Note: the PDK is modified. The flow below ran on IHP SG13G2 with a modified .lib file, in which the cells' delays, pin capacitances and power were randomly rescaled. The results are therefore not those of the original IHP SG13G2. The other PDK files (.lef, .gds, wire RC) are unchanged.

--- src/rtl/dmem_rd_align.sv ---
// dmem_rd_align: selects the returning SRAM bank, aligns/extends load data, and returns it in order.
// Optional misaligned-access flagging is enabled by defining DMEM_MISALIGN_CHK_EN.
module dmem_rd_align #(
    parameter int BANKS = 4,
    parameter int DW    = 32,
    parameter int LAT   = 1
) (
    input  logic                     clk,
    input  logic                     rst_n,
    input  logic                     req_valid,
    output logic                     req_ready,
    input  logic [$clog2(BANKS)-1:0] req_sel,
    input  logic [2:0]               req_funct3,
    input  logic [1:0]               req_off,
    input  logic [BANKS*DW-1:0]      DO_flat,
    output logic                     rsp_valid,
    input  logic                     rsp_ready,
    output logic [DW-1:0]            rsp_data,
    output logic                     rsp_err
);

    localparam int SW    = $clog2(BANKS);
    localparam int DEPTH = LAT + 1;
    localparam int PW    = $clog2(DEPTH);
    localparam int CW    = $clog2(LAT + 2);
    localparam int TW    = CW + 1;

    typedef struct packed {
        logic [SW-1:0] sel;
        logic [2:0]    funct3;
        logic [1:0]    off;
    } tag_t;

    typedef struct packed {
        logic          err;
        logic [DW-1:0] data;
    } ent_t;

    logic [LAT-1:0] tv_q;
    tag_t           tg_q [LAT];
    ent_t           mem_q [DEPTH];
    logic [PW-1:0]  wr_q, wr_d, rd_q, rd_d;
    logic [CW-1:0]  cnt_q, cnt_d;
    logic           rdy_q;

    logic           acc, push, pop;
    tag_t           ex;
    logic [DW-1:0]  word;
    logic [7:0]     byt;
    logic [15:0]    half;
    ent_t           fmt;
    logic [TW-1:0]  tot;

    assign acc  = req_valid && req_ready;
    assign push = tv_q[LAT-1];
    assign ex   = tg_q[LAT-1];
    assign pop  = rsp_valid && rsp_ready;

    // outstanding work = tags still waiting on SRAM + results already buffered
    always_comb begin
        tot = TW'(cnt_q);
        for (int k = 0; k < LAT; k++) begin
            tot = tot + TW'(tv_q[k]);
        end
    end

    assign req_ready = rdy_q && (tot < TW'(DEPTH));

    // ready is held off until the first edge after reset release
    always_ff @(posedge clk or negedge rst_n) begin
        if (!rst_n) begin
            rdy_q <= 1'b0;
        end else begin
            rdy_q <= 1'b1;
        end
    end

    // tag pipeline follows each request until its SRAM data returns
    always_ff @(posedge clk or negedge rst_n) begin
        if (!rst_n) begin
            tv_q <= '0;
            for (int k = 0; k < LAT; k++) begin
                tg_q[k] <= '0;
            end
        end else begin
            tv_q[0] <= acc;
            tg_q[0] <= '{req_sel, req_funct3, req_off};
            for (int k = 1; k < LAT; k++) begin
                tv_q[k] <= tv_q[k-1];
                tg_q[k] <= tg_q[k-1];
            end
        end
    end

    // pick the returning bank and align/extend according to the load type
    always_comb begin
        word     = DO_flat[ex.sel*DW +: DW];
        byt      = word[{ex.off, 3'b000} +: 8];
        half     = ex.off[1] ? word[31:16] : word[15:0];
        fmt      = '0;
        fmt.data = word;
        case (ex.funct3)
            3'b000:  fmt.data = {{(DW-8){byt[7]}}, byt};
            3'b001:  fmt.data = {{(DW-16){half[15]}}, half};
            3'b100:  fmt.data = {{(DW-8){1'b0}}, byt};
            3'b101:  fmt.data = {{(DW-16){1'b0}}, half};
            default: fmt.data = word;
        endcase
`ifdef DMEM_MISALIGN_CHK_EN
        if (((ex.funct3 == 3'b001 || ex.funct3 == 3'b101) && ex.off[0]) ||
            (ex.funct3 == 3'b010 && ex.off != 2'b00)) begin
            fmt.err  = 1'b1;
            fmt.data = '0;
        end
`endif
    end

    // FIFO pointer and occupancy next-state; pointers wrap at DEPTH
    always_comb begin
        wr_d  = wr_q;
        rd_d  = rd_q;
        cnt_d = cnt_q;
        if (push) begin
            wr_d = (wr_q == PW'(DEPTH-1)) ? '0 : wr_q + 1'b1;
        end
        if (pop) begin
            rd_d = (rd_q == PW'(DEPTH-1)) ? '0 : rd_q + 1'b1;
        end
        case ({push, pop})
            2'b10:   cnt_d = cnt_q + 1'b1;
            2'b01:   cnt_d = cnt_q - 1'b1;
            default: cnt_d = cnt_q;
        endcase
    end

    // response FIFO storage and state
    always_ff @(posedge clk or negedge rst_n) begin
        if (!rst_n) begin
            wr_q  <= '0;
            rd_q  <= '0;
            cnt_q <= '0;
            for (int k = 0; k < DEPTH; k++) begin
                mem_q[k] <= '0;
            end
        end else begin
            if (push) begin
                mem_q[wr_q] <= fmt;
            end
            wr_q  <= wr_d;
            rd_q  <= rd_d;
            cnt_q <= cnt_d;
        end
    end

    assign rsp_valid = (cnt_q != '0);
    assign rsp_data  = rsp_valid ? mem_q[rd_q].data : '0;
    assign rsp_err   = rsp_valid & mem_q[rd_q].err;

endmodule

--- config.mk ---
export PLATFORM = ihp-sg13g2
export DESIGN_NAME = dmem_rd_align
export DESIGN_NICKNAME = d
export VERILOG_FILES = /design/src/rtl/dmem_rd_align.sv
export SDC_FILE = /design/constraint.sdc
export NUM_CORES = 1
export LEC_CHECK = 0
export ABC_AREA = 1
export BUFFER_PORTS_ARGS = -buffer_cell sg13g2_buf_2
export CAP_MARGIN = 10
export CORE_UTILIZATION = 40
export DETAILED_ROUTE_END_ITERATION = 10
export LIB_FILES = /design/modified/sg13g2_stdcell_typ_1p20V_25C.lib
export SYNTH_ARGS = -nofsm -noshare
export SYNTH_HDL_FRONTEND = slang
export SYNTH_SLANG_ARGS = --single-unit
--- constraint.sdc ---
create_clock -name clk -period 1 [get_ports clk]
set_clock_uncertainty 0.2 [all_clocks]
set_input_delay 0.1 -clock clk [delete_from_list [all_inputs] [get_ports clk]]
set_output_delay 0.1 -clock clk [all_outputs]
set_load 0.01 [all_outputs]
--- ihp-sg13g2_excerpts/config.mk ---
# Some lines of ihp-sg13g2/config.mk
# A value set with ?= is a default, which the design's own settings replace.
export DONT_USE_CELLS += \
sg13g2_lgcp_1 \
sg13g2_sighold \
sg13g2_slgcp_1 \
sg13g2_dfrbp_2
export IO_PLACER_V ?= Metal2
export IO_PLACER_H ?= Metal3
export CORE_MARGIN ?= 17.5
export PLACE_DENSITY ?= 0.65
export MIN_ROUTING_LAYER    ?= Metal2
export MAX_ROUTING_LAYER    ?= Metal5
--- ihp-sg13g2_excerpts/tech.lef ---
# Some lines of ihp-sg13g2/lef/sg13g2_tech.lef
LAYER Metal1
  TYPE ROUTING ;
  DIRECTION HORIZONTAL ;
  PITCH 0.42 ;
  WIDTH 0.16 ;
END Metal1
LAYER Metal2
  TYPE ROUTING ;
  DIRECTION VERTICAL ;
  PITCH 0.48 ;
  WIDTH 0.20 ;
END Metal2
LAYER Metal3
  TYPE ROUTING ;
  DIRECTION HORIZONTAL ;
  PITCH 0.42 ;
  WIDTH 0.20 ;
END Metal3
LAYER Metal4
  TYPE ROUTING ;
  DIRECTION VERTICAL ;
  PITCH 0.48 ;
  WIDTH 0.20 ;
END Metal4
LAYER Metal5
  TYPE ROUTING ;
  DIRECTION HORIZONTAL ;
  PITCH 0.42 ;
  WIDTH 0.20 ;
END Metal5
# Some lines of ihp-sg13g2/lef/sg13g2_stdcell.lef
SITE CoreSite
  CLASS CORE ;
  SIZE 0.48 BY 3.78 ;
END CoreSite
--- ihp-sg13g2_excerpts/setRC.tcl ---
# Some lines of ihp-sg13g2/setRC.tcl
# Resistance in kohm and capacitance in pF, per um of wire. Final timing uses extracted values instead.
set_layer_rc -layer Metal2 -resistance 2.53519E-03 -capacitance 1.69121E-04
set_layer_rc -layer Metal3 -resistance 1.54329E-03 -capacitance 1.82832E-04
set_layer_rc -layer Metal4 -resistance 6.31424E-04 -capacitance 1.66454E-04
set_layer_rc -layer Metal5 -resistance 6.84051E-04 -capacitance 8.57431E-05
set_wire_rc -signal -resistance 2.07259E-03 -capacitance 1.73072E-04
set_wire_rc -clock -resistance 2.48603E-03 -capacitance 1.44812E-04
--- ihp-sg13g2_excerpts/modified/cells.lib ---
/* modified .lib: these are not the original PDK's values */
/* Excerpt of the modified library that the flow read. Cells: for some kinds of gate, the type with
   the most instances after synthesis (run 1). It also covers part of the worst setup path after
   layout (run 1). Delay tables are given for some arcs of that path, cut to the rows and columns
   near its slews and loads. Further tables are examples, with their first few index points only.
   Other cells, attributes and tables are omitted. */
/* /design/modified/sg13g2_stdcell_typ_1p20V_25C.lib (modified) */
library (sg13g2_stdcell_typ_1p20V_25C) {
  delay_model : table_lookup;
  capacitive_load_unit (1,pf);
  leakage_power_unit : "1pW";
  time_unit : "1ns";
  voltage_unit : "1V";
  input_threshold_pct_fall : 50;
  input_threshold_pct_rise : 50;
  nom_voltage : 1.2;
  output_threshold_pct_fall : 50;
  output_threshold_pct_rise : 50;
  slew_lower_threshold_pct_fall : 20;
  slew_lower_threshold_pct_rise : 20;
  slew_upper_threshold_pct_fall : 80;
  slew_upper_threshold_pct_rise : 80;
  power_lut_template (POWER_7x7ds1) {
    variable_1 : input_transition_time;
    variable_2 : total_output_net_capacitance;
  }
  lu_table_template (TIMING_DELAY_7x7ds1) {
    variable_1 : input_net_transition;
    variable_2 : total_output_net_capacitance;
  }
  power_lut_template (passive_POWER_7x1ds1) {
    variable_1 : input_transition_time;
  }
  cell (sg13g2_a21oi_1) {
    area : 9.072;
    cell_leakage_power : 148.82;
    pin (Y) {
      direction : "output";
      function : "!((A1*A2)+B1)";
      timing () {
        related_pin : "A1";
        timing_sense : negative_unate;
        timing_type : combinational;
        cell_rise (TIMING_DELAY_7x7ds1) {
          index_1 ("0.0186, 0.0966, 0.174");
          index_2 ("0.001, 0.0234");
          values ( \
            "0.0389355, 0.148323", \
            "0.0602977, 0.175264", \
            "0.0719914, 0.197915" \
          );
        }
      }
    }
    pin (A1) {
      direction : "input";
      capacitance : 0.0036167;
    }
    pin (A2) {
      direction : "input";
      capacitance : 0.00365939;
    }
    pin (B1) {
      direction : "input";
      capacitance : 0.00345395;
    }
  }
  cell (sg13g2_and2_1) {
    area : 9.072;
    cell_leakage_power : 222.928;
    pin (X) {
      direction : "output";
      function : "(A*B)";
      timing () {
        related_pin : "A";
        timing_sense : positive_unate;
        timing_type : combinational;
        cell_rise (TIMING_DELAY_7x7ds1) {
          index_1 ("0.0186, 0.0966");
          index_2 ("0.001, 0.0234");
          values ( \
            "0.0464082, 0.0945574", \
            "0.068941, 0.117772" \
          );
        }
      }
    }
    pin (A) {
      direction : "input";
      capacitance : 0.00231373;
    }
    pin (B) {
      direction : "input";
      capacitance : 0.00230787;
    }
  }
  cell (sg13g2_buf_1) {
    area : 7.2576;
    cell_leakage_power : 225.047;
    pin (X) {
      direction : "output";
      function : "A";
    }
    pin (A) {
      direction : "input";
      capacitance : 0.00210495;
    }
  }
  cell (sg13g2_buf_4) {
    area : 14.5152;
    pin (X) {
      direction : "output";
      function : "A";
      timing () {
        related_pin : "A";
        timing_sense : positive_unate;
        timing_type : combinational;
        cell_fall (TIMING_DELAY_7x7ds1) {
          index_1 ("0.0186, 0.0966, 0.174");
          index_2 ("0.001, 0.0936");
          values ( \
            "0.0374668, 0.0759876", \
            "0.0599071, 0.099033", \
            "0.074715, 0.115093" \
          );
        }
      }
    }
    pin (A) {
      direction : "input";
      capacitance : 0.003443;
    }
  }
  cell (sg13g2_dfrbpq_1) {
    area : 48.9888;
    cell_leakage_power : 673.881;
    pin (Q) {
      direction : "output";
      function : "IQ";
    }
    pin (CLK) {
      direction : "input";
      capacitance : 0.00265889;
      internal_power () {
        rise_power (passive_POWER_7x1ds1) {
          index_1 ("0.0186, 0.0966");
          values ( \
            "0.0178958, 0.01727" \
          );
        }
      }
    }
    pin (D) {
      direction : "input";
      capacitance : 0.00136284;
    }
    pin (RESET_B) {
      direction : "input";
      capacitance : 0.00488319;
    }
    ff (IQ,IQN) {
      clear : "RESET_B'";
      clocked_on : "CLK";
      next_state : "D";
    }
  }
  cell (sg13g2_dfrbpq_2) {
    area : 50.8032;
    pin (Q) {
      direction : "output";
      function : "IQ";
      timing () {
        related_pin : "CLK";
        timing_sense : non_unate;
        timing_type : rising_edge;
        cell_fall (TIMING_DELAY_7x7ds1) {
          index_1 ("0.0186, 0.0966");
          index_2 ("0.001, 0.0468, 0.078");
          values ( \
            "0.120093, 0.165002, 0.190244", \
            "0.147149, 0.192005, 0.217275" \
          );
        }
      }
    }
    pin (CLK) {
      direction : "input";
      capacitance : 0.0026679;
    }
    pin (D) {
      direction : "input";
      capacitance : 0.00136635;
    }
    pin (RESET_B) {
      direction : "input";
      capacitance : 0.00492549;
    }
    ff (IQ,IQN) {
      clear : "RESET_B'";
      clocked_on : "CLK";
      next_state : "D";
    }
  }
  cell (sg13g2_dlygate4sd3_1) {
    area : 16.3296;
    pin (X) {
      direction : "output";
      function : "A";
      timing () {
        related_pin : "A";
        timing_sense : positive_unate;
        timing_type : combinational;
        cell_fall (TIMING_DELAY_7x7ds1) {
          index_1 ("0.0186, 0.0966");
          index_2 ("0.001, 0.0234");
          values ( \
            "0.215358, 0.262231", \
            "0.241245, 0.288104" \
          );
        }
      }
    }
    pin (A) {
      direction : "input";
      capacitance : 0.00139663;
    }
  }
  cell (sg13g2_inv_1) {
    area : 5.4432;
    cell_leakage_power : 94.5048;
    pin (Y) {
      direction : "output";
      function : "!(A)";
      timing () {
        related_pin : "A";
        timing_sense : negative_unate;
        timing_type : combinational;
        cell_rise (TIMING_DELAY_7x7ds1) {
          index_1 ("0.0186, 0.0966, 0.174");
          index_2 ("0.001, 0.0234");
          values ( \
            "0.0115162, 0.0475423", \
            "0.0223067, 0.0713322", \
            "0.0276972, 0.0901768" \
          );
        }
      }
    }
    pin (A) {
      direction : "input";
      capacitance : 0.00335492;
    }
  }
  cell (sg13g2_mux2_1) {
    area : 18.144;
    cell_leakage_power : 445.874;
    pin (X) {
      direction : "output";
      function : "(!S*A0)+(S*A1)";
      timing () {
        related_pin : "A0";
        timing_sense : positive_unate;
        timing_type : combinational;
        cell_rise (TIMING_DELAY_7x7ds1) {
          index_1 ("0.0186, 0.0966, 0.174");
          index_2 ("0.001, 0.0234");
          values ( \
            "0.0412141, 0.0780547", \
            "0.0597405, 0.0967547", \
            "0.0723476, 0.109828" \
          );
        }
      }
    }
    pin (A0) {
      direction : "input";
      capacitance : 0.00258591;
    }
    pin (A1) {
      direction : "input";
      capacitance : 0.00268269;
    }
    pin (S) {
      direction : "input";
      capacitance : 0.00469679;
    }
  }
  cell (sg13g2_nand2_1) {
    area : 7.2576;
    cell_leakage_power : 175.49;
    pin (Y) {
      direction : "output";
      function : "!(A*B)";
      timing () {
        related_pin : "A";
        timing_sense : negative_unate;
        timing_type : combinational;
        cell_rise (TIMING_DELAY_7x7ds1) {
          index_1 ("0.0186, 0.0966");
          index_2 ("0.001, 0.0234");
          values ( \
            "0.0118134, 0.0451674", \
            "0.0227269, 0.0673468" \
          );
        }
        cell_fall (TIMING_DELAY_7x7ds1) {
          index_1 ("0.0186, 0.0966");
          index_2 ("0.001, 0.0234, 0.039");
          values ( \
            "0.0156776, 0.0645538, 0.0976992", \
            "0.0275242, 0.0861115, 0.119692" \
          );
        }
      }
      internal_power () {
        related_pin : "B";
        rise_power (POWER_7x7ds1) {
          index_1 ("0.0186, 0.0966, 0.174");
          index_2 ("0.001, 0.0234");
          values ( \
            "0.00278132, 0.00299168", \
            "0.0025638, 0.00279759", \
            "0.00272968, 0.00270966" \
          );
        }
      }
    }
    pin (A) {
      direction : "input";
      capacitance : 0.00265506;
    }
    pin (B) {
      direction : "input";
      capacitance : 0.00273987;
    }
  }
  cell (sg13g2_nand3_1) {
    area : 9.072;
    pin (Y) {
      direction : "output";
      function : "!(A*B*C)";
      timing () {
        related_pin : "B";
        timing_sense : negative_unate;
        timing_type : combinational;
        cell_rise (TIMING_DELAY_7x7ds1) {
          index_1 ("0.0186, 0.0966, 0.174");
          index_2 ("0.001, 0.0234");
          values ( \
            "0.0153593, 0.0484096", \
            "0.0296644, 0.07094", \
            "0.0375078, 0.0891306" \
          );
        }
        cell_fall (TIMING_DELAY_7x7ds1) {
          index_1 ("0.0186, 0.0966");
          index_2 ("0.001, 0.0234");
          values ( \
            "0.0277237, 0.0980944", \
            "0.0412365, 0.115994" \
          );
        }
      }
    }
    pin (A) {
      direction : "input";
      capacitance : 0.00264939;
    }
    pin (B) {
      direction : "input";
      capacitance : 0.00276873;
    }
    pin (C) {
      direction : "input";
      capacitance : 0.00274084;
    }
  }
  cell (sg13g2_nor2_1) {
    area : 7.2576;
    cell_leakage_power : 99.5082;
    pin (Y) {
      direction : "output";
      function : "!(A+B)";
      timing () {
        related_pin : "A";
        timing_sense : negative_unate;
        timing_type : combinational;
        cell_rise (TIMING_DELAY_7x7ds1) {
          index_1 ("0.0186, 0.0966, 0.174");
          index_2 ("0.001, 0.0234");
          values ( \
            "0.0222324, 0.091646", \
            "0.0347736, 0.108141", \
            "0.041588, 0.122534" \
          );
        }
      }
    }
    pin (A) {
      direction : "input";
      capacitance : 0.00319271;
    }
    pin (B) {
      direction : "input";
      capacitance : 0.00306501;
    }
  }
  cell (sg13g2_o21ai_1) {
    area : 9.072;
    cell_leakage_power : 206.423;
    pin (Y) {
      direction : "output";
      function : "!((A1+A2)*B1)";
      timing () {
        related_pin : "A1";
        timing_sense : negative_unate;
        timing_type : combinational;
        cell_rise (TIMING_DELAY_7x7ds1) {
          index_1 ("0.0186, 0.0966");
          index_2 ("0.001, 0.0234");
          values ( \
            "0.0528048, 0.176665", \
            "0.0753252, 0.202265" \
          );
        }
      }
      internal_power () {
        related_pin : "B1";
        rise_power (POWER_7x7ds1) {
          index_1 ("0.0186, 0.0966, 0.174");
          index_2 ("0.001, 0.0234, 0.039");
          values ( \
            "0.00307253, 0.00400427, 0.00399044", \
            "0.00279428, 0.00357606, 0.00364676", \
            "0.00306329, 0.00331361, 0.003561" \
          );
        }
      }
    }
    pin (A1) {
      direction : "input";
      capacitance : 0.00296696;
    }
    pin (A2) {
      direction : "input";
      capacitance : 0.00293973;
    }
    pin (B1) {
      direction : "input";
      capacitance : 0.00282447;
    }
  }
  cell (sg13g2_or3_1) {
    area : 12.7008;
    cell_leakage_power : 142.65;
    pin (X) {
      direction : "output";
      function : "(A+B+C)";
      timing () {
        related_pin : "A";
        timing_sense : positive_unate;
        timing_type : combinational;
        cell_rise (TIMING_DELAY_7x7ds1) {
          index_1 ("0.0186, 0.0966, 0.174");
          index_2 ("0.001, 0.0234");
          values ( \
            "0.0329238, 0.0674205", \
            "0.0537754, 0.0884733", \
            "0.0679519, 0.103207" \
          );
        }
      }
    }
    pin (A) {
      direction : "input";
      capacitance : 0.00259423;
    }
    pin (B) {
      direction : "input";
      capacitance : 0.00252763;
    }
    pin (C) {
      direction : "input";
      capacitance : 0.00240308;
    }
  }
  cell (sg13g2_tiehi) {
    area : 7.2576;
    cell_leakage_power : 115.552;
    pin (L_HI) {
      direction : "output";
      function : "1";
    }
  }
  cell (sg13g2_xnor2_1) {
    area : 14.5152;
    cell_leakage_power : 231.773;
    pin (Y) {
      direction : "output";
      function : "!(A^B)";
      timing () {
        related_pin : "A";
        timing_sense : non_unate;
        timing_type : combinational;
        cell_rise (TIMING_DELAY_7x7ds1) {
          index_1 ("0.0186, 0.0966, 0.174");
          index_2 ("0.001, 0.0234, 0.039");
          values ( \
            "0.0364454, 0.124898, 0.185152", \
            "0.0548983, 0.146451, 0.206949", \
            "0.0663616, 0.165066, 0.226087" \
          );
        }
      }
    }
    pin (A) {
      direction : "input";
      capacitance : 0.00550935;
    }
    pin (B) {
      direction : "input";
      capacitance : 0.00498654;
    }
  }
}
(results with the modified .lib)
Word-level counts from Yosys, hierarchy flattened:

Cells that the tools add are included.

* flip-flop bits (word level): 79
* output and inout bits: 35
* bits of input ports: 139

* $lt $le $gt $ge: 4
* mux-type cells: 12
* reductions and logical operators: 7
* equal/unequal tests: 5
* shifts and indexed selects: 2
* add/sub/neg operators: 5
* bitwise operators: 3

Operators by type and width (count)
* $mux W33: 4
* $pmux W32 S4: 1
* $shiftx A128 B8 Y32: 1
* $bwmux W66: 1
* $demux W33 S1: 1
* $mux W32: 1
* $shiftx A32 B6 Y8: 1
* $mux W16: 1
* $eq A3 B3 Y1 const B: 2
* $ge A2 B2 Y1 const B: 2
* $logic_and A1 B1 Y1: 4
* $not A1 Y2: 2
* $pmux W2 S2: 1
* $reduce_bool A2 Y1: 2
* $add A2 B1 Y3: 1
* $eq A3 B1 Y1 const B: 1
* $logic_not A3 Y1: 1
* $lt A3 B2 Y1 const B: 1
* $add A1 B1 Y1 const B: 2
* $add A2 B1 Y2 const B: 1
* $eq A2 B1 Y1 const B: 1
* $eq A2 B2 Y1 const B: 1
* $lt A2 B1 Y1 const B: 1
* $mux W1: 2
* other kinds (2): 2

Logic depth before layout (Yosys ltp):

Gate-level depths: netlist (run 1).

* depth after elaboration: 6
* mapped depth: 13
* mapped depth without buffers: 11

Worst setup path after synthesis (run 1):

Ideal clock, no wire load.

* path kind: register -> register
* start: register tg_q, in the netlist ex[5]
* end: register mem_q[39] (netlist bit)
* period minus slack after synthesis: 816 ps
* data required time: 716 ps
* stages on the path, launching flop included: 11
* slack: 184 ps
* arrival: 532 ps
* cells stage by stage: dfrbpq_1 buf_8 buf_8 buf_4 nand2_1 nand3_1 nand3_1 nor2b_1 nand2b_1 nand3_1 mux2_1

* cells in the longest elaborated chain, start to end: 4

RTL lines
* start, declared: line 40 `tag_t tg_q [LAT];`
* start signal, assigned by index: line 90 `tg_q[k] <= tg_q[k-1];`
* $shiftx A128 B8 Y32 *: line 97 `word = DO_flat[ex.sel*DW +: DW];`
* $shiftx A32 B6 Y8 or $mux W16 (tied branches): line 98, 99
* $pmux W32 S4 *: line 102 `case (ex.funct3)`
* $bwmux W66 *: line 147 `mem_q[wr_q] <= fmt;`
* end signal, assigned by index: line 147
* end, declared: line 41 `ent_t mem_q [DEPTH];`

Mark *: on every way between the ends. The rest lies on a longest branch, timed or not.
A chain may end at the register's enable or synchronous reset.

Worst setup path in the final report (run 1):

* start: register tg_q, in the netlist ex[5]
* end: register mem_q[41] (netlist bit)

Same word-level chain as after synthesis.

Use of the excerpt's cells after synthesis (run 1):

Instances and area
* nand2_1: count 303, area of all instances 2199.1 sq um
* nand3_1: count 136, area of all instances 1233.8 sq um
* dfrbpq_1: count 77, area of all instances 3772.1 sq um
* o21ai_1: count 42, area of all instances 381.0 sq um
* inv_1: count 40, area of all instances 217.7 sq um
* a21oi_1: count 37, area of all instances 335.7 sq um
* buf_1: count 24, area of all instances 174.2 sq um
* nor2_1: count 12, area of all instances 87.1 sq um
* mux2_1: count 8, area of all instances 145.2 sq um
* buf_4: count 6, area of all instances 87.1 sq um
* xnor2_1: count 4, area of all instances 58.1 sq um
* and2_1: count 3, area of all instances 27.2 sq um
* or3_1: count 1, area of all instances 12.7 sq um
* tiehi: count 1, area of all instances 7.3 sq um
* other types (15): count 60, area of all instances 727.6 sq um
* all cells: count 754, area of all instances 9465.7 sq um

Worst setup path after layout (run 1), arc by arc:

With extracted wires. A load is pins plus wire; the timer also models wire resistance, so a delay can differ from the table's value at that load.

* path kind: register -> register
* launch clock arrival: 0.1582 ns

Arc by arc
* dfrbpq_2: pins CLK->Q, edge in and out rise->fall, wire delay to the input 0.0000 ns, slew at the input 0.0145 ns, fanout 6, load 0.0410 pF, arc delay 0.1572 ns
* buf_2: pins A->X, edge in and out fall->fall, wire delay to the input 0.0002 ns, slew at the input 0.0546 ns, fanout 6, load 0.0265 pF, arc delay 0.0671 ns
* nand2_1: pins A->Y, edge in and out fall->rise, wire delay to the input 0.0004 ns, slew at the input 0.0319 ns, fanout 1, load 0.0035 pF, arc delay 0.0176 ns
* nand3_1: pins C->Y, edge in and out rise->fall, wire delay to the input 0.0000 ns, slew at the input 0.0137 ns, fanout 2, load 0.0116 pF, arc delay 0.0621 ns
* dlygate4sd3_1: pins A->X, edge in and out fall->fall, wire delay to the input 0.0002 ns, slew at the input 0.0602 ns, fanout 1, load 0.0041 pF, arc delay 0.2356 ns
* nand3_1: pins B->Y, edge in and out fall->rise, wire delay to the input 0.0000 ns, slew at the input 0.0239 ns, fanout 1, load 0.0061 pF, arc delay 0.0240 ns
* nand3_1: pins B->Y, edge in and out rise->fall, wire delay to the input 0.0001 ns, slew at the input 0.0258 ns, fanout 1, load 0.0057 pF, arc delay 0.0437 ns
* buf_4: pins A->X, edge in and out fall->fall, wire delay to the input 0.0001 ns, slew at the input 0.0364 ns, fanout 2, load 0.0175 pF, arc delay 0.0494 ns
* nand2_1: pins A->Y, edge in and out fall->rise, wire delay to the input 0.0005 ns, slew at the input 0.0169 ns, fanout 1, load 0.0039 pF, arc delay 0.0158 ns
* nand2_1: pins A->Y, edge in and out rise->fall, wire delay to the input 0.0000 ns, slew at the input 0.0183 ns, fanout 1, load 0.0018 pF, arc delay 0.0174 ns

* arrival: 0.8496 ns
* data required time: 0.8796 ns
* slack: 0.0300 ns

(results with the modified .lib)
==> impl_metrics.xml, run 1 <==
<?xml version="1.0" encoding="UTF-8"?>
<metrics>
  <group name="pwr">
    <metric name="p_int" unit="W">0.01810</metric>
    <metric name="power.density_cell_area" unit="mW/mm^2">1472</metric>
    <metric name="worst_case_vdd_ir_drop" unit="V">0.03365</metric>
    <metric name="sw_frac" unit="">0.1797</metric>
    <metric name="switchingPower" unit="W">0.003967</metric>
    <metric name="comb_power_share" unit="">0.333</metric>
    <metric name="static-leakage-power" unit="nW">1270</metric>
    <metric name="share_of_total_power_in_sequential_cells" unit="">0.451</metric>
    <metric name="clkPwrFrac" unit="">0.216</metric>
  </group>
  <group name="floorplanning">
    <metric name="placementRows" unit="">40</metric>
    <metric name="top_level_ports" unit="">174</metric>
    <metric name="design.core.area" unit="mm^2">0.02315</metric>
    <metric name="start_util" unit="">0.4089</metric>
    <metric name="chipWidth" unit="um">188.8</metric>
    <metric name="tap-cell-count" unit="">0</metric>
    <metric name="chipHeight" unit="um">188.8</metric>
    <metric name="design.die.area" unit="mm^2">0.03566</metric>
  </group>
  <group name="sta">
    <metric name="setup_repair_after_global_routing_missed_its_margin" unit="">yes</metric>
    <metric name="setup_tns_after_final_layout" unit="ns">0</metric>
    <metric name="count_of_final_setup_violators" unit="">0</metric>
    <metric name="max_clock_freq" unit="GHz">1.031</metric>
    <metric name="finalWorstPathRequiredPeriod" unit="ns">0.9700</metric>
    <metric name="fanout_violations" unit="">1</metric>
    <metric name="final.hold.worst_slack" unit="ns">-0.00008779</metric>
    <metric name="post-route-worst-setup-slack" unit="ns">0.02996</metric>
    <metric name="hold_violations" unit="">1</metric>
    <metric name="slew_headroom" unit="">0.9392</metric>
    <metric name="slew_violations" unit="">0</metric>
    <metric name="min_period_over_period" unit="">0.9700</metric>
    <metric name="worst_pin_slew" unit="ns">0.1524</metric>
  </group>
  <group name="global_route">
    <metric name="grt_start_max_net_pins" unit="">17</metric>
    <metric name="grt_overflow" unit="">0</metric>
    <metric name="grt_util_all_layers" unit="">0.1156</metric>
    <metric name="vias_in_the_first_global_route" unit="">6814</metric>
    <metric name="antenna_found_initial" unit="">0</metric>
    <metric name="grt_pass1_wl" unit="um">46930</metric>
  </group>
  <group name="logic_synthesis">
    <metric name="cell_types_with_the_highest_counts_after_synthesis" unit="">sg13g2_nand2_1, sg13g2_nand3_1, sg13g2_dfrbpq_1</metric>
    <metric name="synth-warning-count" unit="">1</metric>
    <metric name="synth_top_cell_by_area" unit="">sg13g2_dfrbpq_1</metric>
    <metric name="synthesis.instances" unit="">754</metric>
    <metric name="synth.most_common_cell" unit="">sg13g2_nand2_1</metric>
    <metric name="synth_top_area_share" unit="">0.3985</metric>
    <metric name="ys_seq_elements" unit="">77</metric>
    <metric name="synth_cell_type_count" unit="">29</metric>
    <metric name="synthTopCellsByArea" unit="">sg13g2_dfrbpq_1, sg13g2_nand2_1, sg13g2_nand3_1</metric>
    <metric name="synth_top_flop_cell" unit="">sg13g2_dfrbpq_1</metric>
    <metric name="synth.avg_cell_area" unit="um^2">12.55</metric>
    <metric name="synthesis.nets" unit="">893</metric>
    <metric name="syn-cell-area" unit="mm^2">0.009466</metric>
    <metric name="synth_sequential_area_ratio" unit="">0.3985</metric>
  </group>
  <group name="finish">
    <metric name="final-seq-area" unit="mm^2">0.003779</metric>
    <metric name="diodes" unit="">0</metric>
    <metric name="nNetsFinal" unit="">1313</metric>
    <metric name="post_route_cells_drive_above_1_share" unit="">0.2179</metric>
    <metric name="finalInstanceArea" unit="mm^2">0.01499</metric>
    <metric name="synthToLayoutAreaGrowth" unit="%">58.39</metric>
    <metric name="multi_input_comb_area" unit="mm^2">0.004850</metric>
    <metric name="fillerInstances" unit="">1162</metric>
  </group>
  <group name="critical_path">
    <metric name="worst_reg2reg_endpoint" unit="">mem_q[41]$_DFFE_PN0P_</metric>
    <metric name="cp_slowest_stage_delay" unit="ns">0.24</metric>
    <metric name="critical_path.startpoint" unit="">ex[5]$_DFF_PN0_</metric>
    <metric name="worstPathBufferInverterCount" unit="">3</metric>
    <metric name="cp_data_arrival_time" unit="ns">0.85</metric>
    <metric name="critical_path.endpoint" unit="">mem_q[41]$_DFFE_PN0P_</metric>
    <metric name="worst_ep_required_time" unit="ns">0.88</metric>
    <metric name="crit_path_cell_trace" unit="">buf_2 -&gt; nand2_1 -&gt; nand3_1 -&gt; dlygate4sd3_1 -&gt; nand3_1 -&gt; nand3_1 -&gt; buf_4 -&gt; nand2_1 -&gt; nand2_1</metric>
    <metric name="slowest_stage" unit="">sg13g2_dlygate4sd3_1</metric>
    <metric name="path_depth" unit="">9</metric>
    <metric name="worstSetupStartpointType" unit="">flip-flop</metric>
    <metric name="worst_flop_to_flop_path_startpoint" unit="">ex[5]$_DFF_PN0_</metric>
    <metric name="regToRegSetupSlack" unit="ns">0.03</metric>
    <metric name="end_kind" unit="">flip-flop</metric>
    <metric name="crit_type" unit="">reg2reg</metric>
    <metric name="worst-r2r-cell-count" unit="">9</metric>
    <metric name="path_max_fanout" unit="">6</metric>
    <metric name="family_with_the_most_delay_on_the_worst_path" unit="">buffers and inverters</metric>
  </group>
  <group name="cts">
    <metric name="clock_latency" unit="ns">0.16</metric>
    <metric name="cts_max_level" unit="">4</metric>
    <metric name="max-clock-path-buffers" unit="">2</metric>
    <metric name="clock_sinks" unit="">77</metric>
    <metric name="root_buffer" unit="">sg13g2_buf_8</metric>
    <metric name="path_clk_slew" unit="ns">0.01</metric>
    <metric name="number_of_clock_buffers_inserted_by_tritoncts" unit="">17</metric>
    <metric name="tritoncts" unit="">done</metric>
  </group>
  <group name="route">
    <metric name="metal4WireLength" unit="um">2050</metric>
    <metric name="drc" unit="">0</metric>
    <metric name="drt-total-wl" unit="um">30800</metric>
    <metric name="drt_pass1_iterations" unit="">5</metric>
    <metric name="ant_nets" unit="">0</metric>
    <metric name="metal3_layer_wire_length_in_the_routed_design" unit="um">13610</metric>
    <metric name="num_vias" unit="">6592</metric>
    <metric name="via_count_normalized_by_instance_count" unit="">5.610</metric>
    <metric name="avgRoutedWirePerCell" unit="um">26.22</metric>
    <metric name="drt_iter0_drc" unit="">480</metric>
    <metric name="metal2_length" unit="um">15120</metric>
  </group>
  <group name="placed_design">
    <metric name="detailedPlace.worstSlack" unit="ns">0.01870</metric>
    <metric name="placed_inst_area" unit="mm^2">0.01124</metric>
    <metric name="routabilityCongestion" unit="">0.6211</metric>
    <metric name="final_hpwl_from_detailed_placement" unit="um">20920</metric>
    <metric name="numPortBuffers" unit="">172</metric>
  </group>
  <group name="run_status">
    <metric name="status" unit="">finished, violations left</metric>
    <metric name="violated_checks" unit="">negative hold slack, max-fanout violations</metric>
  </group>
  <group name="worst_hold_path">
    <metric name="hold_path_class" unit="">reg2reg</metric>
    <metric name="min_from" unit="">mem_q[36]$_DFFE_PN0P_</metric>
  </group>
  <group name="flow_run">
    <metric name="max_cap_viol_count" unit="">0</metric>
  </group>
</metrics>
[worst min path at each step]
stage	endpoint	slack (ns)	depth (start not counted)
global placement	ex[3]$_DFF_PN0_	-0.04	1
floorplan	ex[0]$_DFF_PN0_	-0.08	0
detailed placement	ex[1]$_DFF_PN0_	-0.04	1
finish	mem_q[36]$_DFFE_PN0P_	-0.00009	1
global route	mem_q[36]$_DFFE_PN0P_	0.005	1
CTS	mem_q[37]$_DFFE_PN0P_	0.001	1
[power by group through the flow]
stage | logic [W] | clock network (W) | registers (W)
finish | 0.00735 | 0.00476 | 0.00996
global route | 0.00796 | 0.00492 | 0.0101
CTS | 0.00712 | 0.00479 | 0.00993
detailed placement | 0.00501 | 0 | 0.0100
global placement | 0.00500 | 0 | 0.0100
floorplan | 0.00290 | 0 | 0.00987
[per-layer routing]
metal   vias up  GRT usage  share of wire
Metal4        2    0.01152          0.067
Metal5        -          0        0.00062
Metal2     2983     0.2839           0.49
Metal3      277     0.1798           0.44
Metal1     3330          -              -
[registers in the layout, indices dropped and copies added (netlist names)]
signal,count
ex,7
mem_q,64
push,1
wr_q,1
rdy_q,1
rd_q,1
cnt_q,2
[cell type report]
type / instances / area share
tie: 2 / 0.0009682
clock buffer: 20 / 0.05180
timing repair buffer: 455 / 0.3551
inverter: 43 / 0.01658
sequential: 77 / 0.2521
multi-input combinational: 578 / 0.3235
[placed cells by master (no fill, tap or decap)]
master	netlist	final
sg13g2_a21oi_1	37	27
sg13g2_a21oi_2	0	10
sg13g2_and2_1	3	3
sg13g2_buf_1	24	71
sg13g2_buf_16	1	16
sg13g2_buf_2	14	207
sg13g2_buf_4	6	6
sg13g2_buf_8	9	5
sg13g2_dfrbpq_1	77	73
sg13g2_dfrbpq_2	0	4
sg13g2_dlygate4sd3_1	0	170
sg13g2_inv_1	40	39
sg13g2_inv_2	2	2
sg13g2_inv_4	1	2
sg13g2_mux2_1	8	8
sg13g2_nand2_1	303	303
sg13g2_nand2_2	1	1
sg13g2_nand2b_1	15	14
sg13g2_nand2b_2	0	1
sg13g2_nand3_1	136	136
sg13g2_nand4_1	1	1
sg13g2_nor2_1	12	12
sg13g2_nor2_2	1	1
sg13g2_nor2b_1	8	8
sg13g2_nor3_1	3	3
sg13g2_nor3_2	1	1
sg13g2_nor4_1	1	1
sg13g2_o21ai_1	42	42
sg13g2_or3_1	1	1
sg13g2_tiehi	1	1
sg13g2_tielo	1	1
sg13g2_xnor2_1	4	4
sg13g2_xor2_1	1	1
[per-stage QoR]
step                      hold WS [ns]  power [W]  utilization  cells
after global routing          0.005416    0.02294       0.6476   1175
after detailed placement      -0.04166    0.01503       0.4854    976
after CTS                     0.001419    0.02185       0.6414   1168
after global placement        -0.04250    0.01500       0.4854    976
final                      -0.00008779    0.02207       0.6476   1175
after floorplan               -0.07679    0.01277            -    754
[repair_timing]
action | 4_1_cts | 5_1_grt
endpoints found under the hold margin | 91 | 0
resized for setup | 8 | 29
setup buffers | 2 | 8
pin swaps | 0 | 2
hold buffers | 171 | 0
setup endpoints to repair | 28 | 90
[logic make-up (layout without fill, tap and decap cells)]
family / Yosys count / after routing / share of synthesized area
AND/OR/NAND/NOR: 486 / 486 / 0.4073
AO/OA/AOI/OAI: 79 / 79 / 0.07571
multiplexers: 8 / 8 / 0.01533
flip-flops: 77 / 77 / 0.3985
other: 2 / 2 / 0.001533
XOR/XNOR: 5 / 5 / 0.007667
buffers and inverters: 97 / 518 / 0.09392
[worst register-to-register path, stage delays in order, from the launching register on]
cell	delay, ns
sg13g2_dfrbpq_2	0.16
sg13g2_buf_2	0.07
sg13g2_nand2_1	0.02
sg13g2_nand3_1	0.06
sg13g2_dlygate4sd3_1	0.24
sg13g2_nand3_1	0.02
sg13g2_nand3_1	0.04
sg13g2_buf_4	0.05
sg13g2_nand2_1	0.02
sg13g2_nand2_1	0.02
(Power assumes the default switching activity.)
==> run 2: changes to the inputs <==
ABC_AREA = 0   (was 1)
SETUP_SLACK_MARGIN = 0.5   (was unset)
(results with the modified .lib)
==> impl_metrics.xml, run 2 <==
<?xml version="1.0" encoding="UTF-8"?>
<metrics>
  <group name="global_route">
    <metric name="grt_pass1_wl" unit="um">41280</metric>
    <metric name="antenna_found_initial" unit="">0</metric>
    <metric name="grt_util_all_layers" unit="">0.09893</metric>
    <metric name="grt_overflow" unit="">0</metric>
    <metric name="vias_in_the_first_global_route" unit="">5804</metric>
    <metric name="grt_start_max_net_pins" unit="">17</metric>
  </group>
  <group name="critical_path">
    <metric name="worst_ep_required_time" unit="ns">0.87</metric>
    <metric name="worst_reg2reg_endpoint" unit="">mem_q[24]$_DFFE_PN0P_</metric>
    <metric name="end_kind" unit="">flip-flop</metric>
    <metric name="critical_path.startpoint" unit="">ex[6]$_DFF_PN0_</metric>
    <metric name="critical_path.endpoint" unit="">mem_q[24]$_DFFE_PN0P_</metric>
    <metric name="crit_type" unit="">reg2reg</metric>
    <metric name="slowest_stage" unit="">sg13g2_dfrbpq_2</metric>
    <metric name="crit_path_cell_trace" unit="">buf_8 -&gt; mux2_1 -&gt; mux4_1 -&gt; a22oi_1 -&gt; buf_2 -&gt; buf_8 -&gt; buf_2 -&gt; a22oi_1</metric>
    <metric name="regToRegSetupSlack" unit="ns">0.03</metric>
    <metric name="cp_slowest_stage_delay" unit="ns">0.14</metric>
    <metric name="worst_flop_to_flop_path_startpoint" unit="">ex[6]$_DFF_PN0_</metric>
    <metric name="worst-r2r-cell-count" unit="">8</metric>
    <metric name="worstSetupStartpointType" unit="">flip-flop</metric>
    <metric name="path_max_fanout" unit="">7</metric>
    <metric name="cp_data_arrival_time" unit="ns">0.84</metric>
  </group>
  <group name="route">
    <metric name="drc" unit="">0</metric>
    <metric name="drt_pass1_iterations" unit="">4</metric>
    <metric name="ant_nets" unit="">0</metric>
    <metric name="via_count_normalized_by_instance_count" unit="">6.203</metric>
    <metric name="drt-total-wl" unit="um">27750</metric>
    <metric name="num_vias" unit="">5645</metric>
    <metric name="avgRoutedWirePerCell" unit="um">30.49</metric>
    <metric name="drt_iter0_drc" unit="">354</metric>
  </group>
  <group name="sta">
    <metric name="slew_headroom" unit="">0.9473</metric>
    <metric name="max_clock_freq" unit="GHz">1.027</metric>
    <metric name="final.hold.worst_slack" unit="ns">-0.1569</metric>
    <metric name="worst_pin_slew" unit="ns">0.1322</metric>
    <metric name="hold_violations" unit="">28</metric>
    <metric name="fanout_violations" unit="">1</metric>
    <metric name="setup_repair_after_global_routing_missed_its_margin" unit="">yes</metric>
    <metric name="min_period_over_period" unit="">0.9739</metric>
    <metric name="finalWorstPathRequiredPeriod" unit="ns">0.9739</metric>
    <metric name="count_of_final_setup_violators" unit="">0</metric>
    <metric name="setup_tns_after_final_layout" unit="ns">0</metric>
    <metric name="slew_violations" unit="">0</metric>
  </group>
  <group name="placed_design">
    <metric name="routabilityCongestion" unit="">0.6149</metric>
    <metric name="numPortBuffers" unit="">172</metric>
    <metric name="final_hpwl_from_detailed_placement" unit="um">21810</metric>
    <metric name="placed_inst_area" unit="mm^2">0.01209</metric>
    <metric name="placedCellCount" unit="">808</metric>
  </group>
  <group name="logic_synthesis">
    <metric name="synth_compound_gate_area_share" unit="">0.1711</metric>
    <metric name="synth_top_cell_by_area" unit="">sg13g2_dfrbpq_1</metric>
    <metric name="synth_cell_type_count" unit="">31</metric>
    <metric name="synth.most_common_cell" unit="">sg13g2_a21oi_1</metric>
    <metric name="synth.avg_cell_area" unit="um^2">17.40</metric>
    <metric name="synthesis.instances" unit="">573</metric>
    <metric name="synth_top_area_share" unit="">0.3784</metric>
    <metric name="ys_seq_elements" unit="">77</metric>
    <metric name="post_synth_mux_area_share" unit="">0.2182</metric>
    <metric name="cell_types_with_the_highest_counts_after_synthesis" unit="">sg13g2_a21oi_1, sg13g2_dfrbpq_1, sg13g2_a22oi_1</metric>
    <metric name="post_synth_and_or_nand_nor_area_fraction" unit="">0.1187</metric>
    <metric name="synthesis.nets" unit="">712</metric>
    <metric name="synthTopCellsByArea" unit="">sg13g2_dfrbpq_1, sg13g2_mux4_1, sg13g2_a21oi_1</metric>
    <metric name="synth_sequential_area_ratio" unit="">0.3784</metric>
    <metric name="synth_top_flop_cell" unit="">sg13g2_dfrbpq_1</metric>
    <metric name="synth_comb_area_leader" unit="">multiplexers</metric>
    <metric name="synth-warning-count" unit="">1</metric>
    <metric name="synthXorXnorAreaFrac" unit="">0.004369</metric>
    <metric name="syn-cell-area" unit="mm^2">0.009970</metric>
  </group>
  <group name="run_status">
    <metric name="violated_checks" unit="">negative hold slack, max-fanout violations</metric>
    <metric name="status" unit="">finished, violations left</metric>
  </group>
  <group name="floorplanning">
    <metric name="top_level_ports" unit="">174</metric>
    <metric name="design.die.area" unit="mm^2">0.03720</metric>
    <metric name="chipHeight" unit="um">192.9</metric>
    <metric name="start_util" unit="">0.4086</metric>
    <metric name="design.core.area" unit="mm^2">0.02440</metric>
    <metric name="tap-cell-count" unit="">0</metric>
    <metric name="chipWidth" unit="um">192.9</metric>
    <metric name="placementRows" unit="">41</metric>
  </group>
  <group name="cts">
    <metric name="number_of_clock_buffers_inserted_by_tritoncts" unit="">17</metric>
    <metric name="clock_latency" unit="ns">0.16</metric>
    <metric name="tritoncts" unit="">done</metric>
    <metric name="clock_sinks" unit="">77</metric>
    <metric name="cts_hold_buffers" unit="">7</metric>
    <metric name="path_clk_slew" unit="ns">0.01</metric>
    <metric name="max-clock-path-buffers" unit="">2</metric>
    <metric name="cts_max_level" unit="">4</metric>
    <metric name="root_buffer" unit="">sg13g2_buf_8</metric>
  </group>
  <group name="pwr">
    <metric name="worst_case_vdd_ir_drop" unit="V">0.01522</metric>
    <metric name="fin_total_pwr" unit="W">0.02196</metric>
    <metric name="power.density_cell_area" unit="mW/mm^2">1503</metric>
    <metric name="static-leakage-power" unit="nW">1445</metric>
  </group>
  <group name="finish">
    <metric name="nNetsFinal" unit="">1036</metric>
    <metric name="diodes" unit="">0</metric>
    <metric name="layout.cells.most_common_list" unit="">sg13g2_buf_2, sg13g2_buf_1, sg13g2_dfrbpq_1, sg13g2_a22oi_1</metric>
    <metric name="mostFrequentLayoutCell" unit="">sg13g2_buf_2</metric>
    <metric name="largest_register" unit="">mem_q</metric>
    <metric name="finalInstanceArea" unit="mm^2">0.01461</metric>
    <metric name="post_route_cells_drive_above_1_share" unit="">0.4253</metric>
    <metric name="fillerInstances" unit="">1261</metric>
    <metric name="synthToLayoutAreaGrowth" unit="%">46.55</metric>
    <metric name="stdcell_count" unit="">910</metric>
    <metric name="largest_register_ff_count" unit="">64</metric>
  </group>
  <group name="flow_run">
    <metric name="max_cap_viol_count" unit="">0</metric>
  </group>
  <group name="worst_hold_path">
    <metric name="hold_path_class" unit="">in2reg</metric>
  </group>
</metrics>
[run 2: cell types whose count changed after synthesis, sizes merged, moves of 14 or more]
| cell | delta |
|---|---|
| nand2b | +20 |
| nor2 | +14 |
| mux2 | +30 |
| nand2 | -267 |
| a21oi | +46 |
| o21ai | -40 |
| a22oi | +57 |
| nand3 | -133 |
| mux4 | +39 |
| a221oi | +21 |
| and2 | +15 |
[run 2: kinds of logic after synthesis]
group,count (synthesis)
buf+inv,112
compound gates,163
flops,77
xor+xnor,3
other cells,2
mux,77
simple gates,139
[run 2: how the worst min path moves through the flow]
stage,cells after the start,from,slack [ns],endpoint
finish,2,req_valid,-0.16,push$_DFF_PN0_
global route,2,req_valid,-0.17,push$_DFF_PN0_
CTS,2,req_valid,-0.17,push$_DFF_PN0_
detailed placement,1,req_off[0],-0.04,ex[0]$_DFF_PN0_
global placement,1,req_funct3[0],-0.04,ex[2]$_DFF_PN0_
floorplan,0,req_sel[0],-0.08,ex[5]$_DFF_PN0_
[run 2: layout make-up]
type                    instances  area (um^2)  area share
flip-flops and latches         77         3787      0.2592
clock buffers                  32        863.7     0.05911
tie cells                       2        14.52   0.0009934
multi-input cells             382         5441      0.3724
repair buffers                365         4211      0.2882
inverters                      52        293.9     0.02012
[run 2: per-stage QoR]
stage | setup slack, ns | hold WS [ns] | utilization
global placement | 0.01848 | -0.04136 | 0.4957
global route | -0.01691 | -0.1679 | 0.5988
finish | 0.02611 | -0.1569 | 0.5988
floorplan | 0.1128 | -0.07686 | -
CTS | 0.04744 | -0.1686 | 0.5758
detailed placement | -0.007209 | -0.04109 | 0.4957
[run 2: timing repair]
action,in CTS,in global routing
endpoints found under the setup margin,153,136
pin swaps,37,34
resized for setup,117,54
setup buffers,42,21
hold endpoints to repair,44,29
[run 2: metal layers]
| metal | wire length (um) | up-vias | track usage |
|---|---|---|---|
| Metal1 | - | 2844 | - |
| Metal2 | 15240 | 2618 | 0.2589 |
| Metal3 | 11340 | 183 | 0.1475 |
| Metal4 | 1161 | 0 | 0.0008391 |
| Metal5 | 0 | - | 0 |
[run 2: worst max-delay path, delay by kind of cell (launching register included)]
family,cells,cell delay [ns]
mux,2,0.20
buf+inv,4,0.22
compound gates,2,0.14
flops,1,0.14
[run 2: power breakdown]
part | internal, W | total, W | switching (W)
registers | 0.00965 | 0.0102 | 0.000525
logic | 0.00424 | 0.00674 | 0.00250
clock network | 0.00402 | 0.00504 | 0.00102
total | 0.0179 | 0.0220 | 0.00405
==> run 3: changes to the inputs <==
BUFFER_PORTS_ARGS = -buffer_cell sg13g2_buf_1   (was -buffer_cell sg13g2_buf_2)
CORE_UTILIZATION = 54   (was 40)
PLACE_DENSITY = 0.82   (was unset)
(results with the modified .lib)
==> impl_metrics.xml, run 3 (synthesized netlist as in run 2, its figures left out) <==
<?xml version="1.0" encoding="UTF-8"?>
<metrics>
  <group name="pwr">
    <metric name="fin_total_pwr" unit="W">0.02131</metric>
    <metric name="static-leakage-power" unit="nW">716.9</metric>
    <metric name="power.density_cell_area" unit="mW/mm^2">1470</metric>
    <metric name="worst_case_vdd_ir_drop" unit="V">0.08835</metric>
  </group>
  <group name="sta">
    <metric name="min_period_over_period" unit="">1.012</metric>
    <metric name="max_clock_freq" unit="GHz">0.9883</metric>
    <metric name="count_of_final_setup_violators" unit="">4</metric>
    <metric name="hold_violations" unit="">32</metric>
    <metric name="finalWorstPathRequiredPeriod" unit="ns">1.012</metric>
    <metric name="slew_violations" unit="">0</metric>
    <metric name="setup_repair_after_global_routing_missed_its_margin" unit="">yes</metric>
    <metric name="slew_headroom" unit="">0.9314</metric>
    <metric name="post-route-worst-setup-slack" unit="ns">-0.01181</metric>
    <metric name="setup_tns_after_final_layout" unit="ns">-0.03107</metric>
    <metric name="fanout_violations" unit="">1</metric>
    <metric name="worst_pin_slew" unit="ns">0.1720</metric>
    <metric name="final.hold.worst_slack" unit="ns">-0.1190</metric>
  </group>
  <group name="route">
    <metric name="ant_nets" unit="">0</metric>
    <metric name="avgRoutedWirePerCell" unit="um">37.98</metric>
    <metric name="drt_iter0_drc" unit="">829</metric>
    <metric name="drt_pass1_iterations" unit="">5</metric>
    <metric name="drt-total-wl" unit="um">34750</metric>
    <metric name="drc" unit="">0</metric>
    <metric name="via_count_normalized_by_instance_count" unit="">7.334</metric>
    <metric name="num_vias" unit="">6711</metric>
  </group>
  <group name="finish">
    <metric name="largest_register_ff_count" unit="">64</metric>
    <metric name="layout.cells.most_common_list" unit="">sg13g2_buf_1, sg13g2_buf_2, sg13g2_buf_8, sg13g2_dfrbpq_1, sg13g2_a22oi_1</metric>
    <metric name="diodes" unit="">0</metric>
    <metric name="final-seq-area" unit="mm^2">0.003790</metric>
    <metric name="stdcell_count" unit="">915</metric>
    <metric name="multi_input_comb_area" unit="mm^2">0.005452</metric>
    <metric name="largest_register" unit="">mem_q</metric>
    <metric name="post_route_cells_drive_above_1_share" unit="">0.2809</metric>
    <metric name="fillerInstances" unit="">563</metric>
    <metric name="synthToLayoutAreaGrowth" unit="%">45.41</metric>
    <metric name="utilization" unit="">0.8095</metric>
    <metric name="nNetsFinal" unit="">1041</metric>
    <metric name="mostFrequentLayoutCell" unit="">sg13g2_buf_1</metric>
  </group>
  <group name="critical_path">
    <metric name="cp_slowest_stage_delay" unit="ns">0.16</metric>
    <metric name="family_with_the_most_delay_on_the_worst_path" unit="">buffers and inverters</metric>
    <metric name="worstSetupStartpointType" unit="">flip-flop</metric>
    <metric name="worst-r2r-cell-count" unit="">8</metric>
    <metric name="crit_path_cell_trace" unit="">buf_8 -&gt; buf_8 -&gt; buf_16 -&gt; mux4_1 -&gt; and2_1 -&gt; a221oi_1 -&gt; buf_2 -&gt; a22oi_1</metric>
    <metric name="worst_path_most_repeated_cell" unit="">sg13g2_buf_8</metric>
    <metric name="path_max_fanout" unit="">6</metric>
    <metric name="crit_type" unit="">reg2reg</metric>
    <metric name="worst_flop_to_flop_path_startpoint" unit="">ex[6]$_DFF_PN0_</metric>
    <metric name="cp_data_arrival_time" unit="ns">0.90</metric>
    <metric name="critical_path.startpoint" unit="">ex[6]$_DFF_PN0_</metric>
    <metric name="end_kind" unit="">flip-flop</metric>
    <metric name="slowest_stage" unit="">sg13g2_dfrbpq_2</metric>
    <metric name="worst_ep_required_time" unit="ns">0.89</metric>
    <metric name="path_depth" unit="">8</metric>
    <metric name="worstPathBufferInverterCount" unit="">4</metric>
  </group>
  <group name="global_route">
    <metric name="grt_start_max_net_pins" unit="">17</metric>
    <metric name="grt_pass1_wl" unit="um">45510</metric>
    <metric name="grt_overflow" unit="">0</metric>
    <metric name="antenna_found_initial" unit="">0</metric>
    <metric name="grt_util_all_layers" unit="">0.1394</metric>
    <metric name="vias_in_the_first_global_route" unit="">6142</metric>
  </group>
  <group name="floorplanning">
    <metric name="start_util" unit="">0.5567</metric>
    <metric name="chipWidth" unit="um">170.9</metric>
    <metric name="chipHeight" unit="um">170.9</metric>
    <metric name="placementRows" unit="">35</metric>
    <metric name="design.die.area" unit="mm^2">0.02920</metric>
    <metric name="design.core.area" unit="mm^2">0.01791</metric>
    <metric name="top_level_ports" unit="">174</metric>
    <metric name="tap-cell-count" unit="">0</metric>
  </group>
  <group name="cts">
    <metric name="clock_latency" unit="ns">0.19</metric>
    <metric name="tritoncts" unit="">done</metric>
    <metric name="cts_hold_buffers" unit="">8</metric>
    <metric name="number_of_clock_buffers_inserted_by_tritoncts" unit="">17</metric>
    <metric name="clock_sinks" unit="">77</metric>
    <metric name="path_clk_slew" unit="ns">0.02</metric>
    <metric name="max-clock-path-buffers" unit="">2</metric>
    <metric name="root_buffer" unit="">sg13g2_buf_4</metric>
    <metric name="cts_max_level" unit="">4</metric>
  </group>
  <group name="run_status">
    <metric name="status" unit="">finished, violations left</metric>
    <metric name="violated_checks" unit="">negative hold slack, max-fanout violations, negative setup slack</metric>
  </group>
  <group name="placed_design">
    <metric name="placedCellCount" unit="">801</metric>
    <metric name="routabilityCongestion" unit="">0.6265</metric>
    <metric name="numPortBuffers" unit="">172</metric>
    <metric name="final_hpwl_from_detailed_placement" unit="um">21470</metric>
  </group>
  <group name="worst_hold_path">
    <metric name="hold_path_class" unit="">in2async</metric>
  </group>
  <group name="flow_run">
    <metric name="max_cap_viol_count" unit="">0</metric>
  </group>
</metrics>
## run 3: cell count changes in the layout (fill, tap and decap cells not counted), sizes merged
cell         previous run  this run
buf                   390       394
dlygate4sd3             7         8
## run 3: worst reg2reg max path, stage delays in order, from the launching register on
cell and delay, ns:
sg13g2_dfrbpq_2 0.16, sg13g2_buf_8 0.05, sg13g2_buf_8 0.04, sg13g2_buf_16 0.04, sg13g2_mux4_1 0.07, sg13g2_and2_1 0.05, sg13g2_a221oi_1 0.16, sg13g2_buf_2 0.08
sg13g2_a22oi_1 0.05
## run 3: timing repair
item | 4_1_cts | 5_1_grt
setup buffers | 50 | 24
endpoints found under the setup margin | 152 | 106
pin swaps | 48 | 41
endpoints found under the hold margin | 40 | 36
gates resized for setup | 144 | 63
## run 3: area by class of cell
cell class              instances  area share
tie cells                       2    0.001001
inverters                      52     0.02028
flip-flops and latches         77      0.2615
repair buffers                370      0.3063
multi-input cells             382      0.3761
clock buffers                  32     0.03492
## run 3: report_power, final
group | switching [W] | total, W | internal (W)
Sequential | 0.000619 | 0.0103 | 0.00965
Clock | 0.000917 | 0.00310 | 0.00218
Combinational | 0.00303 | 0.00794 | 0.00492
Total | 0.00456 | 0.0213 | 0.0167
## run 3: per-layer routing
layer	wire, um	track usage
Metal2	16800	0.3695
Metal5	130	0.001726
Metal3	13150	0.1892
Metal4	4667	0.01938
## run 3: final timing paths
check	endpoint	slack, ns
setup / recovery	mem_q[1]$_DFFE_PN0P_	-0.01
hold / removal	ex[4]$_DFF_PN0_	-0.12
setup reg to reg	mem_q[1]$_DFFE_PN0P_	-0.01
hold reg to reg	mem_q[10]$_DFFE_PN0P_	0.01
max in group asynchronous	ex[5]$_DFF_PN0_	0.49
min in group clk	rd_q$_DFFE_PN0P_	-0.10
## run 3: per-stage QoR
stage	setup slack (ns)	instance area, um^2
after floorplan	0.1128	10400
after global placement	-0.001508	11770
after detailed placement	-0.04453	11770
after CTS	0.03694	13750
after global routing	-0.03334	14500
final	-0.01181	14500
